File: config.mk
export PLATFORM = ihp-sg13g2
export DESIGN_NAME = dpwm_div_ctrl
export DESIGN_NICKNAME = d
export VERILOG_FILES = /design/src/rtl/dpwm_pkg.sv /design/src/rtl/dpwm_div_core.sv /design/src/rtl/dpwm_div_ctrl.sv
export SDC_FILE = /design/constraint.sdc
export NUM_CORES = 1
export LEC_CHECK = 0
export ABC_AREA = 0
export ABC_CLOCK_PERIOD_IN_PS = 2400
export CORE_ASPECT_RATIO = 2
export CORE_MARGIN = 20
export CORE_UTILIZATION = 40
export CTS_BUF_LIST = sg13g2_buf_2
export CTS_CLUSTER_DIAMETER = 40
export DETAILED_ROUTE_END_ITERATION = 10
export DONT_BUFFER_PORTS = 1
export PLACE_DENSITY_LB_ADDON = 0.15
export SETUP_SLACK_MARGIN = 0.2
export SLEW_MARGIN = 20
export SYNTH_ARGS = -nofsm -noshare
export SYNTH_HDL_FRONTEND = slang
export SYNTH_HIERARCHICAL = 1
export SYNTH_SLANG_ARGS = --single-unit
File: constraint.sdc
create_clock -name clk -period 2.4 [get_ports clk]
set_input_delay 0.6 -clock clk [delete_from_list [all_inputs] [get_ports clk]]
set_output_delay 0.6 -clock clk [all_outputs]
set_load 0.05 [all_outputs]
File: src/rtl/dpwm_pkg.sv
// Shared types and defaults for the DPWM clock-divider controller.
// Optional observation ports are enabled by defining DPWM_DIV_OBS_EN.
package dpwm_pkg;

    localparam int DPWM_CNT_W   = 23;
    localparam int DPWM_DEF_DIV = 6250000;

    typedef enum logic {
        IDLE = 1'b0,
        RUN  = 1'b1
    } dpwm_state_t;

endpackage

File: src/rtl/dpwm_div_core.sv
// Divider datapath: half-period counter, terminal-count compare and freq_out toggle.
// With DPWM_DIV_OBS_EN defined, the live count is exported on o_cnt.
module dpwm_div_core
    import dpwm_pkg::*;
#(
    parameter int CNT_W = DPWM_CNT_W
) (
    input  logic             clk,
    input  logic             reset,
    input  logic             i_run,
    input  logic [CNT_W-1:0] i_active,
`ifdef DPWM_DIV_OBS_EN
    output logic [CNT_W-1:0] o_cnt,
`endif
    output logic             o_tc,
    output logic             o_freq_out,
    output logic             o_tick
);

    logic [CNT_W-1:0] r_cnt;
    logic             r_freq_out;
    logic             r_tick;

    // Ratio updates only land on a TC edge, when cnt restarts at 0, so cnt never passes active.
    assign o_tc = i_run && (r_cnt == i_active);

    always_ff @(posedge clk or posedge reset) begin
        if (reset) begin
            r_cnt      <= '0;
            r_freq_out <= 1'b0;
            r_tick     <= 1'b0;
        end else if (!i_run) begin
            r_cnt      <= '0;
            r_freq_out <= 1'b0;
            r_tick     <= 1'b0;
        end else begin
            r_cnt  <= o_tc ? '0 : r_cnt + 1'b1;
            r_tick <= o_tc;
            if (o_tc) begin
                r_freq_out <= ~r_freq_out;
            end
        end
    end

    assign o_freq_out = r_freq_out;
    assign o_tick     = r_tick;
`ifdef DPWM_DIV_OBS_EN
    assign o_cnt      = r_cnt;
`endif

endmodule

File: src/rtl/dpwm_div_ctrl.sv
// Run-time controller for the DPWM divider: start/stop FSM, glitch-free ratio updates.
// Define DPWM_DIV_OBS_EN to add the cnt_obs and tc_count observation outputs.
module dpwm_div_ctrl
    import dpwm_pkg::*;
#(
    parameter int CNT_W   = DPWM_CNT_W,
    parameter int DEF_DIV = DPWM_DEF_DIV
) (
    input  logic             clk,
    input  logic             reset,
    input  logic             en,
    input  logic [CNT_W-1:0] cfg_div,
    input  logic             cfg_valid,
    output logic             cfg_ready,
    output logic             tick,
    output logic             freq_out,
    output logic             busy,
`ifdef DPWM_DIV_OBS_EN
    output logic [CNT_W-1:0] cnt_obs,
    output logic [15:0]      tc_count,
`endif
    output logic             cfg_err
);

    localparam logic [CNT_W-1:0] DEF_RATIO = CNT_W'(DEF_DIV);

    dpwm_state_t      r_state;
    dpwm_state_t      w_state_next;
    logic [CNT_W-1:0] r_active;
    logic [CNT_W-1:0] r_shadow;
    logic             r_pending;
    logic             r_cfg_err;
    logic             w_run;
    logic             w_tc;
    logic             w_xfer;
    logic             w_xfer_ok;
    logic             w_boundary;

    always_ff @(posedge clk or posedge reset) begin
        if (reset) begin
            r_state <= IDLE;
        end else begin
            r_state <= w_state_next;
        end
    end

    always_comb begin
        w_state_next = r_state;
        case (r_state)
            IDLE:    if (en)  w_state_next = RUN;
            RUN:     if (!en) w_state_next = IDLE;
            default: w_state_next = IDLE;
        endcase
    end

    assign w_run      = (r_state == RUN) && en;
    assign w_xfer     = cfg_valid && !r_pending;
    assign w_xfer_ok  = w_xfer && (cfg_div != '0);
    // Points where active may change without shortening a half-period: idle, TC, or stopping.
    assign w_boundary = (r_state == IDLE) || !en || w_tc;

    always_ff @(posedge clk or posedge reset) begin
        if (reset) begin
            r_active  <= DEF_RATIO;
            r_shadow  <= DEF_RATIO;
            r_pending <= 1'b0;
            r_cfg_err <= 1'b0;
        end else begin
            r_cfg_err <= w_xfer && (cfg_div == '0);
            if (w_boundary) begin
                if (r_pending) begin
                    r_active  <= r_shadow;
                    r_pending <= 1'b0;
                end else if (w_xfer_ok) begin
                    r_active <= cfg_div;
                end
            end else if (w_xfer_ok) begin
                r_shadow  <= cfg_div;
                r_pending <= 1'b1;
            end
        end
    end

    dpwm_div_core #(
        .CNT_W (CNT_W)
    ) u_core (
        .clk        (clk),
        .reset      (reset),
        .i_run      (w_run),
        .i_active   (r_active),
`ifdef DPWM_DIV_OBS_EN
        .o_cnt      (cnt_obs),
`endif
        .o_tc       (w_tc),
        .o_freq_out (freq_out),
        .o_tick     (tick)
    );

`ifdef DPWM_DIV_OBS_EN
    logic [15:0] r_tc_count;

    always_ff @(posedge clk or posedge reset) begin
        if (reset) begin
            r_tc_count <= '0;
        end else if (w_tc) begin
            r_tc_count <= r_tc_count + 16'd1;
        end
    end

    assign tc_count = r_tc_count;
`endif

    assign cfg_ready = !r_pending;
    assign busy      = (r_state == RUN);
    assign cfg_err   = r_cfg_err;

endmodule

==> results of run 1 <==
## registers in the layout, indices dropped and copies added (netlist names)
name               cells
cfg_err                1
r_active              23
r_shadow              23
u_core/o_freq_out      1
busy                   1
u_core/o_tick          1
r_pending              1
u_core/r_cnt          23
## worst max-delay path: stages, from the launching register on
cell	delay (ns)
dfrbpq_1	0.24
xor2_1	0.19
nor2_1	0.12
and3_1	0.11
nand4_1	0.04
nor3_1	0.05
nand3b_1	0.26
or2_1	0.18
a21oi_2	0.17
buf_8	0.14
buf_2	0.11
mux2_1	0.17
## power breakdown
group	switching [mW]	total, mW	internal, mW
logic	0.120	0.236	0.117
clock network	0.271	0.417	0.145
registers	0.0563	1.87	1.81
total	0.447	2.52	2.08
## per-stage QoR
stage	power, mW	cell area, µm²	worst slack (ns)	hold WS [ns]
4_1_cts	2.54	7270	0.507	0.264
5_1_grt	2.62	7270	0.371	0.223
2_1_floorplan	2.07	7050	0.555	0.283
6_report	2.52	7270	0.510	0.291
3_5_place_dp	2.14	7090	0.321	0.303
3_3_place_gp	2.13	7090	0.383	0.302
## kinds of logic after synthesis
family / after synthesis
AO/OA/AOI/OAI: 38
XOR/XNOR: 45
buffers and inverters: 51
flip-flops: 74
multiplexers: 24
AND/OR/NAND/NOR: 152
## layout by cell type, fill, tap and decap left out, types with 2 or more instances in the layout
cell,n
o21ai_1,15
buf_1,32
nor2b_1,8
a22oi_1,11
a21oi_1,6
nor3_1,12
xnor2_1,29
or2_1,2
and4_1,5
nor4_2,6
nor2_2,5
mux2_2,3
and2_1,7
nand3b_1,2
buf_2,19
and3_1,3
mux2_1,21
buf_8,2
nand2b_1,6
nand4_1,27
xor2_1,16
nor2_1,25
a21o_1,5
inv_1,37
dfrbpq_1,74
nand2_1,16
nand3_1,18
nor4_1,7
## area by class of cell
type                    count  area, µm²  area share (%)
clock buffers              17        154            2.12
clock inverters             6       32.7           0.449
inverters                  31        169            2.32
multi-input cells         259       3000            41.2
flip-flops and latches     74       3630            49.8
repair buffers             36        298            4.09
## metal layers
layer / GRT usage [%] / up-vias / share of wire, %
Metal2: 18.9 / 1327 / 59
Metal4: 0.186 / 3 / 5.1
Metal1: - / 1464 / -
Metal3: 7.95 / 86 / 36
Metal5: 0 / - / 0.14
## worst min path at each step
stage	from	to	slack [ns]	depth (start not counted)
floorplan	r_shadow[14]	r_active[14]	0.28	2
global placement	r_active[18]	r_active[18]	0.30	2
detailed placement	r_shadow[11]	r_active[11]	0.30	2
CTS	en	busy	0.26	0
global route	en	busy	0.22	0
finish	en	busy	0.29	0
==> impl_metrics.ini, run 1 <==
[route]
drt-pass1-iter-count = 6
drt-metal2-wl_um = 7750
wl_metal3_um = 4750
drc = 0
post_drt_wl_per_cell_um = 31.2
drt-total-wl_um = 13200
wl_metal4_um = 675
ant_nets = 0
drtIter0Drc = 181
num_vias = 2880
via_per_inst = 6.81

[clocking]
clk_latency_ns = 0.33
clockRootBuffer = buf_2
clk_pin_slew_worst_paths_ns = 0.06
cts_setup_buffers = 0
cts_resized = 0
cts_made_buffers = 17
hold_buffers = 0
numClockSinks = 74
h-tree-depth = 4
cts_buffer_depth = 2
tritoncts = done

[critical_path]
arrival_ns = 2.11
path_class = flip-flop to flip-flop
critPathLaunchType = flip-flop
cp_max_fo = 8
crit_start = u_core/r_cnt[19]
r2r_slack_ns = 0.51
crit_required_ns = 2.62
reg2reg_depth = 11
r2r_end = r_shadow[13]
crit_path_end_kind = flip-flop
r2r-start = u_core/r_cnt[19]
setup.worst_path.end = r_shadow[13]

[synth]
yosys.area_share.simple_pct = 21.5
netlist_top_cells_area = dfrbpq_1 (51%), xnor2_1 (6.0%), mux2_1 (5.4%), nand4_1 (4.2%), xor2_1 (3.3%)
synth.cell_area_um2 = 7050
synth_xor_area_share_pct = 9.27
synth_comb_area_leader = simple AND/OR/NAND/NOR gates
synth_seq_cells = 74
syn-num-nets = 411
synth_cell_types = 33
yosysTopAreaCell = dfrbpq_1
yosys.cell_count.top_type = dfrbpq_1
ys.flop_type = dfrbpq_1
synth.area.mux_share_pct = 6.26
synth_common_cells = dfrbpq_1 (74), inv_1 (31), xnor2_1 (29)
synth_top_area_share_pct = 51.4
postSynthAreaPerCell_um2 = 18.4
synth_compound_area_share_pct = 5.50
seq_area_frac_synth_pct = 51.4
synthCells = 384
yosys_warnings = 4

[floorplanning]
num_rows = 48
die_h_um = 228
ios = 32
start_util_pct = 41.5
die_x_um = 134
num_tap_cells = 0
die_area_um2 = 30500
core_area_um2 = 17000

[hold_path]
holdCritPathClass = input port to flip-flop

[timing]
max_slew_margin_pct = 85.5
fin_crit_ns = 1.89
final_hold_viol_count = 0
worst_pin_slew_ns = 0.364
slew_violations = 0
tns_ns = 0
final.period_utilization_pct = 78.8
skew_ns = 0.0116
rsz0062_at_grt = no
max_freq_mhz = 529
drv_fanout = 1
setup_viol = 0

[pwr]
peakVddDrop_mv = 5.62
power.density_nw_per_um2 = 347
power.leakage_nw = 632

[layout]
finalNetCount = 446
drive_above_1_share_pct = 8.75
diodes = 0
area_delta_synth_final_pct = 3.19
fill_cells = 1027
stdcell_count = 423
fin_util_pct = 42.8

[grt]
grt_usage_pct = 6.42
antenna_found_initial = 0
overflow = 0
grt_first_pass_wirelength_um = 20500
grt_pass1_vias = 2824
grt_max_degree = 17

[run_status]
status = finished, violations left
violations = fanout limit

[place]
dp.cells = 400
hpwl_um = 10800
portBuffers = 0
place.gp.congestion = 0.496

[flow_run]
cap_violations = 0
(Power assumes the default switching activity.)
==> inputs of run 2 (changes only) <==
ABC_AREA = 1   (was 0)
ABC_CLOCK_PERIOD_IN_PS = 1780   (was 2400)
clock period = 1.78 ns   (was 2.4 ns; I/O delays follow)
==> impl_metrics.ini, run 2 <==
[route]
post_drt_wl_per_cell_um = 23.8
drt-total-wl_um = 13400
drc = 0
num_vias = 3257
drtIter0Drc = 207
via_per_inst = 5.76
drt-pass1-iter-count = 4
ant_nets = 0

[place]
post-place-ws_ns = 0.0488
hpwl_um = 10600
dpl-instance-area_um2 = 7360
portBuffers = 0
place.gp.congestion = 0.511

[clocking]
cts_buffer_depth = 2
cts_made_buffers = 17
clk_latency_ns = 0.34
clockRootBuffer = buf_2
clk_pin_slew_worst_paths_ns = 0.07
h-tree-depth = 4
tritoncts = done
numClockSinks = 74
hold_buffers = 0

[layout]
fin_area_um2 = 7990
fill_cells = 1081
diodes = 0
drive_above_1_share_pct = 21.4
layout.cells.most_common = inv_1
area_delta_synth_final_pct = 13.3
largestRegisters = r_active: 23 flops, r_shadow: 23 flops, u_core/r_cnt: 23 flops
multi_input_area_um2 = 2910
final_cell_mix = inv_1 (86), dfrbpq_1 (70), nand2_1 (63)
regArea_um2 = 3630
finalNetCount = 588

[critical_path]
crit_buf_inv = 3
cp_max_fo = 7
critPathLaunchType = flip-flop
max_stage_delay_ns = 0.25
path_class = flip-flop to flip-flop
path_cells = inv_1 > o21ai_1 > a221oi_1 > nand4_1 > nor4_2 > nand2b_2 > nor2_2 > buf_8 > buf_4 > o21ai_1
crit_path_end_kind = flip-flop
critPathTopFamily = simple AND/OR/NAND/NOR gates
critPathSlowestCell = nand4_1
crit_required_ns = 1.99
crit_top_cell = o21ai_1
arrival_ns = 1.82

[timing]
max_freq_mhz = 619
hold_ws_ns = 0.122
final_hold_viol_count = 0
setup_viol = 0
drv_fanout = 1
skew_ns = 0.0134
tns_ns = 0
final.period_utilization_pct = 90.8
slew_violations = 0
max_slew_margin_pct = 89.8
fin_crit_ns = 1.62
worst_slack_ns = 0.164
worst_pin_slew_ns = 0.255
rsz0062_at_grt = yes

[floorplanning]
die_h_um = 228
start_util_pct = 41.5
die_x_um = 134
num_tap_cells = 0
ios = 32
core_area_um2 = 17000
num_rows = 48
die_area_um2 = 30500

[grt]
grt_pass1_vias = 3251
grt_usage_pct = 6.43
grt_max_degree = 17
grt_first_pass_wirelength_um = 20800
overflow = 0
antenna_found_initial = 0

[pwr]
power.density_nw_per_um2 = 438
power.total_mw = 3.50
power.leakage_nw = 587
peakVddDrop_mv = 3.02

[synth]
synth.area.mux_share_pct = 0
synth_cell_types = 27
seq_area_frac_synth_pct = 51.4
synth_seq_cells = 74
synth_xor_area_share_pct = 0.412
yosysTopAreaCell = dfrbpq_1
synth_common_cells = inv_1 (83), nand2_1 (75), dfrbpq_1 (74)
netlist_top_cells_area = dfrbpq_1 (51%), nand2_1 (7.7%), nor2_1 (6.9%), inv_1 (6.4%), o21ai_1 (4.1%)
yosys.cell_count.top_type = inv_1
synth.cell_area_um2 = 7050
yosys_warnings = 4
synth_comb_area_leader = simple AND/OR/NAND/NOR gates
syn-num-nets = 518
synth_top_area_share_pct = 51.4
ys.flop_type = dfrbpq_1
postSynthAreaPerCell_um2 = 14.4
synthCells = 491
synth_compound_area_share_pct = 8.85
yosys.area_share.simple_pct = 29.8

[flow_run]
cap_violations = 0

[hold_path]
holdCritPathClass = input port to flip-flop

[run_status]
violations = fanout limit
status = finished, violations left
## run 2: cell count changes after synthesis, sizes merged, moves of 19 or more
cell / before / now
nor2: 30 / 74
nand2: 16 / 98
xnor2: 29 / 0
inv: 31 / 84
a21oi: 7 / 26
mux2: 24 / 0
nand4: 27 / 7
## run 2: cells by family (layout without fill, tap and decap cells)
kind of cell    after synthesis  after routing
compound gates               65             65
xor+xnor                      2              2
buf+inv                     103            177
flops                        74             74
simple gates                247            247
## run 2: through the flow
stage	utilization (%)	std cells
floorplan	-	491
global placement	43.4	532
detailed placement	43.4	532
CTS	44.8	560
global route	47.0	565
finish	47.0	565
## run 2: final timing paths
path                                      start           end  slack, ns  cells past startpoint
min in group asynchronous                 reset          busy       0.39                      1
worst min-delay path                         en          busy       0.12                      0
worst min register to register     r_active[11]  r_active[11]       0.29                      2
max in group asynchronous                 reset       cfg_err       1.02                      3
worst max-delay path            u_core/r_cnt[8]  r_shadow[14]       0.16                     10
worst max register to register  u_core/r_cnt[8]  r_shadow[14]       0.16                     10
## run 2: area by class of cell
cell class,count,area share [%]
Inverter,84,5.82
Clock inverter,6,0.409
Sequential cell,74,45.5
Multi-Input combinational cell,314,36.5
Timing Repair Buffer,70,9.88
Clock buffer,17,1.93
## run 2: where the power goes
group / internal [mW] / switching (mW)
clock network: 0.196 / 0.374
registers: 2.45 / 0.0681
logic: 0.170 / 0.235
## run 2: layer usage
| layer | track usage [%] | up-vias | part of all wire, % | wire (µm) |
|---|---|---|---|---|
| Metal1 | - | 1754 | - | - |
| Metal2 | 18.7 | 1416 | 60 | 8110 |
| Metal3 | 7.57 | 87 | 33 | 4480 |
| Metal4 | 0.928 | 0 | 6.2 | 836 |
| Metal5 | 0 | - | 0 | 0 |
## run 2: timing repair
item / in CTS / in global routing
resized for setup: 8 / 54
pin swaps: 7 / 11
setup endpoints to repair: 40 / 67
setup buffers: 5 / 5
==> inputs of run 3 (changes only) <==
CORE_UTILIZATION = 64   (was 40)
SETUP_SLACK_MARGIN = unset   (was 0.2)
==> impl_metrics.ini, run 3 (same netlist as run 2, synthesis figures left out) <==
[run_status]
status = finished, violations left
violations = fanout limit

[critical_path]
critical_path_depth = 10
crit_top_cell = o21ai_1
cp_max_fo = 8
critPathLaunchType = flip-flop
critPathTopFamily = simple AND/OR/NAND/NOR gates
reg2reg_depth = 10
path_cells = inv_1 > o21ai_1 > a221oi_1 > nand4_1 > nor4_2 > nand2b_2 > nor2_1 > buf_4 > buf_1 > o21ai_1
crit_buf_inv = 3
path_class = flip-flop to flip-flop
crit_required_ns = 1.98
max_stage_delay_ns = 0.23
crit_path_end_kind = flip-flop
arrival_ns = 1.84
critPathSlowestCell = nand4_1

[pwr]
power.leakage_nw = 225
peakVddDrop_mv = 6.46
power.density_nw_per_um2 = 456

[timing]
worst_pin_slew_ns = 0.258
skew_ns = 0.0111
final.period_utilization_pct = 92.6
setup_viol = 0
rsz0062_at_grt = no
slew_violations = 0
final_hold_viol_count = 0
worst_slack_ns = 0.133
fin_crit_ns = 1.65
max_slew_margin_pct = 89.7
drv_fanout = 1
tns_ns = 0
hold_ws_ns = 0.140
max_freq_mhz = 607

[floorplanning]
ios = 32
num_rows = 38
num_tap_cells = 0
die_area_um2 = 21500
die_x_um = 114
core_area_um2 = 10600
die_h_um = 188
start_util_pct = 66.4

[grt]
metal4_usage_pct = 1.55
use_metal3_pct = 10.8
overflow = 0
grt_usage_pct = 8.81
grt.metal2_usage_pct = 24.4
grt_max_degree = 17
grt-busiest-layer = Metal2
grt_first_pass_wirelength_um = 20500
antenna_found_initial = 0
grt_pass1_vias = 3205

[route]
drt-total-wl_um = 12600
wl_metal4_um = 1110
drt-metal2-wl_um = 7310
drc = 0
drtIter0Drc = 174
wl_metal3_um = 4190
drt-pass1-iter-count = 4
num_vias = 3273
post_drt_wl_per_cell_um = 23.0
via_per_inst = 5.95
ant_nets = 0

[clocking]
cts_buffer_depth = 2
numClockSinks = 74
cts_made_buffers = 17
cts_setup_buffers = 0
clockRootBuffer = buf_2
h-tree-depth = 4
clk_pin_slew_worst_paths_ns = 0.06
tritoncts = done
clk_latency_ns = 0.33

[layout]
diodes = 0
final_cell_mix = inv_1 (89), nand2_1 (75), dfrbpq_1 (74)
layout.cells.most_common = inv_1
area_delta_synth_final_pct = 6.36
drive_above_1_share_pct = 13.1
largestRegisters = r_active: 23 flops, r_shadow: 23 flops, u_core/r_cnt: 23 flops
finalNetCount = 573

[place]
hpwl_um = 10200
place.gp.congestion = 0.569
portBuffers = 0
post-place-ws_ns = 0.0394

[hold_path]
hold_path_depth = 0
holdCritPathClass = input port to flip-flop

[flow_run]
cap_violations = 0
-- run 3: path summary, 6_finish.rpt --
path	start	end	slack (ns)
worst max-delay path	u_core/r_cnt[6]	r_shadow[11]	0.13
worst min-delay path	en	busy	0.14
worst max register to register	u_core/r_cnt[6]	r_shadow[11]	0.13
worst min register to register	r_active[12]	r_active[12]	0.29
max in group asynchronous	reset	r_active[2]	0.97
min in group asynchronous	reset	u_core/r_cnt[17]	0.37
-- run 3: stage by stage --
step	cells	instance area (µm²)	util [%]	power, mW
5_1_grt	550	7500	70.6	3.55
2_1_floorplan	491	7050	-	2.80
3_5_place_dp	527	7300	68.7	2.90
6_report	550	7500	70.6	3.42
4_1_cts	550	7480	70.5	3.43
3_3_place_gp	527	7300	68.7	2.88
-- run 3: metal layers --
layer,share of wire (%),up-vias
Metal1,-,1717
Metal2,58,1418
Metal3,33,136
Metal4,8.8,2
Metal5,0.071,-
-- run 3: cell type report --
| type | count | area, µm² |
|---|---|---|
| flip-flops and latches | 74 | 3630 |
| clock buffers | 17 | 154 |
| repair buffers | 55 | 457 |
| inverters | 84 | 459 |
| multi-input cells | 314 | 2770 |
| fillers | 525 | 3120 |
| clock inverters | 6 | 32.7 |
-- run 3: repair_timing --
action / in CTS / in global routing
hold buffers: 0 / 0
gates resized for setup: 0 / 2
setup endpoints to repair: 0 / 15
-- run 3: power by group --
| part | internal, mW | switching [mW] | total [mW] |
|---|---|---|---|
| clock network | 0.196 | 0.354 | 0.550 |
| registers | 2.45 | 0.0667 | 2.52 |
| logic | 0.134 | 0.216 | 0.350 |
| total | 2.78 | 0.636 | 3.42 |
